<file path="src/rtl/adsr_pkg.sv">
// Shared types and constants for the ADSR envelope controller: state encoding,
// accumulator/envelope widths and the sustain-target helper.
package adsr_pkg;

  localparam int ACC_WIDTH = 32;
  localparam int ENV_WIDTH = 16;

  // 1.0 in Q2.30 on the accumulator, 1.0 in Q2.14 on the envelope output
  localparam logic [ACC_WIDTH-1:0] ENV_MAX     = 32'h4000_0000;
  localparam logic [ENV_WIDTH-1:0] SUSTAIN_MAX = 16'h4000;

  typedef enum logic [2:0] {
    IDLE,
    ATTACK,
    DECAY,
    SUSTAIN,
    RELEASE
  } adsr_state_t;

  // Sustain levels above unity are clamped so decay never targets above ENV_MAX.
  function automatic logic [ACC_WIDTH-1:0] sustain_target(input logic [ENV_WIDTH-1:0] lvl);
    logic [ENV_WIDTH-1:0] clamped;
    clamped = (lvl > SUSTAIN_MAX) ? SUSTAIN_MAX : lvl;
    return {clamped, {(ACC_WIDTH - ENV_WIDTH){1'b0}}};
  endfunction

endpackage

</file>
<file path="src/rtl/adsr_ctrl_tick_gen.sv">
// Free-running sample-rate divider: one-cycle o_sample_en every SAMPLE_DIV clocks,
// first pulse SAMPLE_DIV cycles after reset is released.
module tick_gen #(
  parameter int SAMPLE_DIV = 2268
) (
  input  logic i_clk,
  input  logic i_reset_n,
  output logic o_sample_en
);

  localparam int CNT_W = (SAMPLE_DIV > 2) ? $clog2(SAMPLE_DIV) : 1;
  localparam logic [CNT_W-1:0] LAST = CNT_W'(SAMPLE_DIV - 1);

  logic [CNT_W-1:0] count;

  always_ff @(posedge i_clk or negedge i_reset_n) begin
    if (!i_reset_n) begin
      count       <= '0;
      o_sample_en <= 1'b0;
    end else begin
      o_sample_en <= (count == LAST);
      count       <= (count == LAST) ? '0 : count + CNT_W'(1);
    end
  end

endmodule

</file>
<file path="src/rtl/adsr_ctrl.sv">
// ADSR envelope controller producing a Q2.14 envelope and sample enable for a DDFS.
// Optional feature: define ADSR_AUTO_RELEASE_EN for timed auto-release out of SUSTAIN.
module adsr_ctrl
  import adsr_pkg::*;
#(
  parameter int SAMPLE_DIV = 2268
) (
  input  logic        i_clk,
  input  logic        i_reset_n,
  input  logic        i_start,
  input  logic        i_release,
  input  logic [31:0] i_attack_step,
  input  logic [31:0] i_decay_step,
  input  logic [31:0] i_release_step,
  input  logic [15:0] i_sustain_lvl,
`ifdef ADSR_AUTO_RELEASE_EN
  input  logic [15:0] i_sustain_ticks,
`endif
  output logic [15:0] o_env,
  output logic        o_sample_en,
  output logic        o_busy,
  output logic        o_done
);

  adsr_state_t          state;
  logic [ACC_WIDTH-1:0] acc;
  logic [ACC_WIDTH-1:0] atk_step;
  logic [ACC_WIDTH-1:0] dec_step;
  logic [ACC_WIDTH-1:0] rel_step;
  logic                 start_pend;
  logic                 rel_pend;
  logic                 sample_tick;
`ifdef ADSR_AUTO_RELEASE_EN
  logic [15:0]          hold_ticks;
  logic [15:0]          hold_cnt;
`endif

  logic [ACC_WIDTH:0]   atk_sum;
  logic [ACC_WIDTH:0]   dec_diff;
  logic [ACC_WIDTH-1:0] target;
  logic                 attack_done;
  logic                 decay_done;
  logic                 release_done;
  logic                 start_now;
  logic                 release_now;

  tick_gen #(.SAMPLE_DIV(SAMPLE_DIV)) u_tick_gen (
    .i_clk       (i_clk),
    .i_reset_n   (i_reset_n),
    .o_sample_en (sample_tick)
  );

  assign o_sample_en = sample_tick;
  assign o_env       = acc[ACC_WIDTH-1 -: ENV_WIDTH];

  // One extra bit on each side exposes the carry / borrow directly.
  assign atk_sum  = {1'b0, acc} + {1'b0, atk_step};
  assign dec_diff = {1'b0, acc} - {1'b0, dec_step};
  assign target   = sustain_target(i_sustain_lvl);

  assign attack_done  = (atk_step == '0) || atk_sum[ACC_WIDTH] ||
                        (atk_sum[ACC_WIDTH-1:0] >= ENV_MAX);
  assign decay_done   = (dec_step == '0) || dec_diff[ACC_WIDTH] ||
                        (dec_diff[ACC_WIDTH-1:0] <= target);
  assign release_done = (rel_step == '0) || (acc <= rel_step);

  // A pulse arriving in the tick cycle itself is honoured on that tick.
  assign start_now   = start_pend | i_start;
  assign release_now = rel_pend | i_release;

  always_ff @(posedge i_clk or negedge i_reset_n) begin
    if (!i_reset_n) begin
      state      <= IDLE;
      acc        <= '0;
      atk_step   <= '0;
      dec_step   <= '0;
      rel_step   <= '0;
      start_pend <= 1'b0;
      rel_pend   <= 1'b0;
      o_busy     <= 1'b0;
      o_done     <= 1'b0;
`ifdef ADSR_AUTO_RELEASE_EN
      hold_ticks <= '0;
      hold_cnt   <= '0;
`endif
    end else begin
      o_done <= 1'b0;
      if (!sample_tick) begin
        start_pend <= start_pend | i_start;
        rel_pend   <= rel_pend | i_release;
      end else begin
        start_pend <= 1'b0;
        rel_pend   <= 1'b0;
        if (start_now) begin
          atk_step <= i_attack_step;
          dec_step <= i_decay_step;
          rel_step <= i_release_step;
`ifdef ADSR_AUTO_RELEASE_EN
          hold_ticks <= i_sustain_ticks;
`endif
          state  <= ATTACK;
          o_busy <= 1'b1;
        end else if (release_now &&
                     (state == ATTACK || state == DECAY || state == SUSTAIN)) begin
          state <= RELEASE;
        end else begin
          case (state)
            IDLE: ;
            ATTACK: begin
              if (attack_done) begin
                acc   <= ENV_MAX;
                state <= DECAY;
              end else begin
                acc <= atk_sum[ACC_WIDTH-1:0];
              end
            end
            DECAY: begin
              if (decay_done) begin
                acc   <= target;
                state <= SUSTAIN;
`ifdef ADSR_AUTO_RELEASE_EN
                hold_cnt <= hold_ticks;
`endif
              end else begin
                acc <= dec_diff[ACC_WIDTH-1:0];
              end
            end
            SUSTAIN: begin
`ifdef ADSR_AUTO_RELEASE_EN
              // A zero hold count leaves the note sustaining until released.
              if (hold_ticks != '0) begin
                if (hold_cnt <= 16'd1) begin
                  state <= RELEASE;
                end else begin
                  hold_cnt <= hold_cnt - 16'd1;
                end
              end
`endif
            end
            RELEASE: begin
              if (release_done) begin
                acc    <= '0;
                state  <= IDLE;
                o_busy <= 1'b0;
                o_done <= 1'b1;
              end else begin
                acc <= acc - rel_step;
              end
            end
            default: begin
              acc    <= '0;
              state  <= IDLE;
              o_busy <= 1'b0;
            end
          endcase
        end
      end
    end
  end

endmodule

</file>
<file path="config.mk">
export PLATFORM = asap7
export DESIGN_NAME = adsr_ctrl
export DESIGN_NICKNAME = d
export VERILOG_FILES = /design/src/rtl/adsr_pkg.sv /design/src/rtl/adsr_ctrl_tick_gen.sv /design/src/rtl/adsr_ctrl.sv
export SDC_FILE = /design/constraint.sdc
export NUM_CORES = 1
export LEC_CHECK = 0
export BUFFER_PORTS_ARGS = -buffer_cell BUFx4_ASAP7_75t_R
export CAP_MARGIN = 30
export CORE_MARGIN = 1.2
export CORE_UTILIZATION = 55
export CORNER = TC
export CTS_CLUSTER_DIAMETER = 30
export DETAILED_ROUTE_END_ITERATION = 10
export PLACE_DENSITY = 0.79
export SLEW_MARGIN = 15
export SYNTH_ARGS = -nofsm -noshare
export SYNTH_HDL_FRONTEND = slang
export SYNTH_SLANG_ARGS = --single-unit
</file>
<file path="constraint.sdc">
# times in ps, capacitances in fF
create_clock -name i_clk -period 920 [get_ports i_clk]
set_input_delay 276 -clock i_clk [delete_from_list [all_inputs] [get_ports i_clk]]
set_output_delay 276 -clock i_clk [all_outputs]
set_load 3 [all_outputs]
</file>
==> flow_summary.ini, run 1 <==
[run_status]
status = finished clean

[cts]
numCtsBuffers = 17
cts_tree = done
ctsHoldBuffers = 0
clk_latency_ps = 89
cts_setup_buffers = 0
clkTransAtPathRegs_ps = 16
clock_path_buffers = 2
clock-sinks = 148
cts_root_buf = BUFx4
h-tree-depth = 4
post_cts_resized = 0

[timing]
layout_min_cycle_time_ps = 782
post-route-period-util = 0.850
grt_setup_unrepaired = no
max_freq_ghz = 1.28
hold_viol = 0
tightestPinTransition_ps = 243
tns_ps = 0
relSlewSlack = 0.241
setup_viol = 0
maxSlewViolCount = 0
fin_skew_ps = 5.76

[synth]
synth_area_leaders = DFFASRHQNx1, XNOR2x2, AO21x1, AND2x2, XOR2x2
synth_seq_cells = 148
syn_avg_cell_area_um2 = 0.131
yosysMostFrequentCell = AO21x1
synthCells = 1680
yosys.area.top_type = DFFASRHQNx1
synthesis.area_um2 = 220
synth_common_cells = AO21x1, DFFASRHQNx1, AND2x2, INVx1, XNOR2x2
yosysWarnings = 1
yosysUniqueCellTypes = 49
ys_seq_area_frac = 0.255
synthFlopType = DFFASRHQNx1
async_flop_share = 1.00
synth_top_cell_area_share = 0.255

[setup_path]
crit_required_ps = 1001
path_cells = INVx1 -> FAx1 -> INVx1 -> AO221x1 -> AO32x1 -> AO21x1 -> XOR2x2 -> OR5x1 -> OR4x1 -> OR5x1 -> OR4x1 -> OA31x2 -> AND3x4 -> AO222x2 -> OA21x2
cpPeakStageDelay_ps = 95
crit_cells = 15
path_delay_family = compound AO/OA/AOI/OAI gates
r2r_end = acc[6]
critPathArrivalTime_ps = 863
critPathSlowestCell = DFFASRHQNx1
worstSetupStartpointType = flop
rr_worst_depth = 15
r2r_setup_slack_ps = 138
cp_max_fo = 24
r2r-start = acc[1]
startpoint = acc[1]
end_kind = flop
cp_num_buf_inv = 2
worstSetupPathType = reg2reg

[power_and_ir_drop]
p_per_area_nw_per_um2 = 1470
max-vdd-ir-drop_uv = 940
p_leak_nw = 238

[grt]
grt_pass1_wl_um = 8290
grt_max_degree = 88
grt_overflow = 0
track_usage = 0.129
grt_pass1_vias = 15200

[floorplan]
ioPinCount = 135
start_util = 0.559
row_count = 73
dieWidth_um = 22.4
chipHeight_um = 22.4
core_area_um2 = 393
dieArea_um2 = 501

[finish]
final_nets = 2009
instances_no_fill = 2047
area_delta_synth_final_pct = 10.2
antenna_cells = 0
n_fill_cell = 2059
final_layout_size_suffix_gt1_frac = 0.412

[route]
dr.pass1.iters = 4
num_vias = 17200
drt_iter0_drc = 502
via_per_inst = 8.41
routedWlPerCell_um = 2.69
drc = 0
wirelength_um = 5500
postRouteAntennaNets = 0

[place]
place_congestion = 0.648
post-dp-hpwl_um = 4410
dp.cells = 2016
io_buffers = 134

[min_path]
hp-start = u_tick_gen.count[0]
hold_class = reg2reg
whs_path_depth = 0
hold_end = u_tick_gen.count[0]

[run]
drv_cap = 0
[registers in the layout, summed over array words and instances (netlist names)]
register / cells
rel_step: 32
start_pend: 1
u_tick_gen.count: 12
acc: 32
o_done: 1
dec_step: 32
atk_step: 32
state: 3
o_busy: 1
rel_pend: 1
u_tick_gen.o_sample_en: 1
[layout by cell type (no fill, tap or decap), types with 20 or more instances in the layout]
| master | Yosys | layout |
|---|---|---|
| AND2x2 | 141 | 141 |
| OR3x1 | 30 | 30 |
| BUFx4 | 0 | 135 |
| AO221x1 | 39 | 39 |
| OR2x2 | 43 | 43 |
| AND4x1 | 48 | 48 |
| MAJx2 | 80 | 80 |
| NOR2x1 | 68 | 68 |
| OAI21x1 | 30 | 30 |
| XOR2x2 | 73 | 73 |
| OA21x2 | 71 | 71 |
| NAND2x1 | 108 | 108 |
| INVx1 | 112 | 112 |
| AO22x1 | 20 | 20 |
| DFFASRHQNx1 | 148 | 148 |
| AND3x1 | 52 | 52 |
| TIEHIx1 | 1 | 148 |
| OA211x2 | 40 | 40 |
| AO21x1 | 176 | 175 |
| XNOR2x2 | 109 | 109 |
[routing by layer]
layer	track usage	up-vias	wire length [um]
M1	-	6221	-
M4	0.0323	157	741
M6	0	2	2
M2	0.317	9435	1990
M7	0	-	0
M5	0.0322	6	171
M3	0.250	1397	2600
[report_power, final]
part,internal (mW),switching [mW]
Clock,0.100,0.0751
Sequential,0.136,0.00177
Combinational,0.0225,0.0215
Total,0.258,0.0983
[worst max-delay path by stage]
stage,endpoint
after CTS,acc[6]
after global placement,acc[6]
after detailed placement,acc[6]
after global routing,acc[6]
after floorplan,acc[31]
final,acc[6]
[metrics by stage]
step | instance area [um^2] | utilization | power, mW | setup WS (ps) | hold WS, ps
after floorplan | 226 | - | 0.164 | 138 | 57.4
after global placement | 237 | 0.603 | 0.184 | 81.9 | 60.1
after global routing | 242 | 0.616 | 0.366 | 126 | 66.1
after detailed placement | 237 | 0.603 | 0.184 | 75.9 | 61.3
after CTS | 242 | 0.616 | 0.358 | 152 | 64.2
final | 242 | 0.616 | 0.357 | 138 | 64.0
[worst reg2reg max path, delay by kind of cell (launching register included)]
family                     cells  stage delay [ps]
DFF                            1               95
adders and majority gates      1               52
buffers and inverters          2               59
xor gates and xnor gates       1               37
and+or+nand+nor                5              256
AOI/OAI and AO/OA              6              275
[cells by family after synthesis]
kind of cell             share of synthesized area
XOR/XNOR                                     0.137
AND/OR/NAND/NOR                              0.238
other                                     0.000199
adder cells (fa/ha/maj)                     0.0515
buffers and inverters                       0.0617
AO/OA/AOI/OAI                                0.256
flip-flops                                   0.255
[layout make-up]
cell class                 instances  area [um^2]  area share
timing repair buffer             143         14.6      0.0603
sequential                       148         56.1       0.232
tap                              146         4.26      0.0176
tie                              148         6.47      0.0268
clock inverter                     7        0.554     0.00229
multi-input combinational       1307          150       0.620
inverter                         124         5.61      0.0232
clock buffer                      24         4.42      0.0183
Note: power is estimated with default switching activity, not from simulation.
==> run 2: changes to the inputs <==
==> constraint.sdc (replaced) <==
# times in ps, capacitances in fF
create_clock -name i_clk -period 720 [get_ports i_clk]
set_input_delay 216 -clock i_clk [delete_from_list [all_inputs] [get_ports i_clk]]
set_output_delay 216 -clock i_clk [all_outputs]
set_load 3 [all_outputs]
==> run 2 against run 1 <==
  * First-iteration DRC count is 31% lower
  * Clock skew is 4.0 ps higher
  * Via count is 1.7% higher
  * Critical path depth is 3 higher
  * Critical endpoint is now state[0]
  * Largest cell class unchanged
  * Largest power group unchanged
==> flow_summary.ini, run 2 (synthesized netlist as in run 1, its figures left out) <==
[run_status]
status = finished clean

[setup_path]
critPathArrivalTime_ps = 756
startpoint = atk_step[0]
crit_required_ps = 788
end_kind = flop
cp-endpoint = state[0]
rr_worst_depth = 18
r2r_end = state[0]
worstSetupPathType = reg2reg
r2r-start = atk_step[0]
r2r_setup_slack_ps = 32
worstSetupStartpointType = flop
cp_max_fo = 16

[finish]
antenna_cells = 0
fin_area_um2 = 246
n_fill_cell = 2137
final_common_cell = AO21x1
area_delta_synth_final_pct = 12.2
final_nets = 2060
utilization = 0.627
final_layout_size_suffix_gt1_frac = 0.428
instances_no_fill = 2099
final_cell_mix = AO21x1, DFFASRHQNx1, TIEHIx1, AND2x2, BUFx4

[place]
dp.cells = 2067
place_congestion = 0.638
placedInstanceArea_um2 = 242
io_buffers = 134
dp_slack_ps = -37.1
post-dp-hpwl_um = 4510

[cts]
h-tree-depth = 4
cts_tree = done
post_cts_resized = 0
ctsHoldBuffers = 0
clock-sinks = 148
numCtsBuffers = 17
clock_path_buffers = 2
cts_root_buf = BUFx4
clk_latency_ps = 92
clkTransAtPathRegs_ps = 16
cts_setup_buffers = 0

[timing]
tightestPinTransition_ps = 259
tns_ps = 0
finalWorstSetupSlack_ps = 32.5
hold_viol = 0
layout_min_cycle_time_ps = 688
fin_hold_ws_ps = 63.9
maxSlewViolCount = 0
grt_setup_unrepaired = no
max_freq_ghz = 1.45
setup_viol = 0
post-route-period-util = 0.955
fin_skew_ps = 9.79
relSlewSlack = 0.190

[route]
routedWlPerCell_um = 2.64
dr.pass1.iters = 4
drt_iter0_drc = 348
route.m3.wl_um = 2650
wirelength_um = 5540
wl_m4_um = 752
drc = 0
postRouteAntennaNets = 0
num_vias = 17500
via_per_inst = 8.34
wirelength_m2_um = 1960

[power_and_ir_drop]
clkPwrFrac = 0.484
p_per_area_nw_per_um2 = 1840
max-vdd-ir-drop_uv = 1130
power_frac_seq = 0.386
switchingPower_mw = 0.132
p_total_mw = 0.453
combPwrFrac = 0.130
internal-power_mw = 0.321
p_sw_frac = 0.291
p_leak_nw = 247

[floorplan]
core_area_um2 = 393
ioPinCount = 135
dieArea_um2 = 501
start_util = 0.559
chipHeight_um = 22.4
dieWidth_um = 22.4
row_count = 73

[grt]
grt_pass1_vias = 15300
track_usage = 0.130
grt_overflow = 0
grt_pass1_wl_um = 8340
grt_max_degree = 78

[run]
drv_cap = 0

[min_path]
hold_class = reg2reg
-- run 2: changes by cell type in the layout (fill, tap and decap cells not counted) --
cell    previous run  this run
BUFx6f             2         4
INVx6              0         2
BUFx2              2         3
BUFx10            17        16
BUFx8              4         2
BUFx3              7        56
INVx4              1         5
INVx3              6         3
-- run 2: cell type report --
type | instances | area (um^2) | area share
Clock buffer | 22 | 3.94 | 0.0160
Clock inverter | 10 | 0.919 | 0.00373
Inverter | 124 | 5.61 | 0.0228
Multi-Input combinational cell | 1307 | 150 | 0.608
Sequential cell | 148 | 56.1 | 0.228
Tap cell | 146 | 4.26 | 0.0173
Tie cell | 148 | 6.47 | 0.0263
Timing Repair Buffer | 194 | 19.2 | 0.0778
-- run 2: critical path, stage by stage (launching register included) --
cell and delay, ps:
DFFASRHQNx1 75, OR2x2 33, FAx1 34, FAx1 43, MAJx2 39, MAJx2 32, OAI21x1 19, AO32x1 46
AOI21x1 28, OA21x2 35, OR3x1 33, OA21x2 27, XNOR2x2 30, AND5x1 50, BUFx3 40, AO21x1 23
AND3x1 30, OR4x1 21, OA21x2 21
-- run 2: worst min path at each step --
stage | from | cells past startpoint | endpoint | slack (ps)
after detailed placement | u_tick_gen.count[0] | 0 | u_tick_gen.count[0] | 61
after CTS | u_tick_gen.count[0] | 0 | u_tick_gen.count[0] | 64
after floorplan | u_tick_gen.count[0] | 0 | u_tick_gen.count[0] | 57
after global placement | u_tick_gen.count[0] | 0 | u_tick_gen.count[0] | 60
final | u_tick_gen.count[0] | 0 | u_tick_gen.count[0] | 64
after global routing | u_tick_gen.count[0] | 0 | u_tick_gen.count[0] | 66
-- run 2: power groups by stage --
stage,Sequential [mW],Combinational [mW],Clock (mW)
after floorplan,0.179,0.0304,0
after detailed placement,0.179,0.0583,0
final,0.175,0.0589,0.219
after global placement,0.179,0.0580,0
after global routing,0.175,0.0617,0.229
after CTS,0.175,0.0585,0.221
-- run 2: metal layers --
metal / up-vias / part of all wire / global-route usage
M7: - / 0 / 0
M6: 0 / 0.0013 / 0
M1: 6325 / - / -
M3: 1435 / 0.48 / 0.255
M4: 136 / 0.14 / 0.0350
M5: 3 / 0.030 / 0.0319
M2: 9606 / 0.35 / 0.313
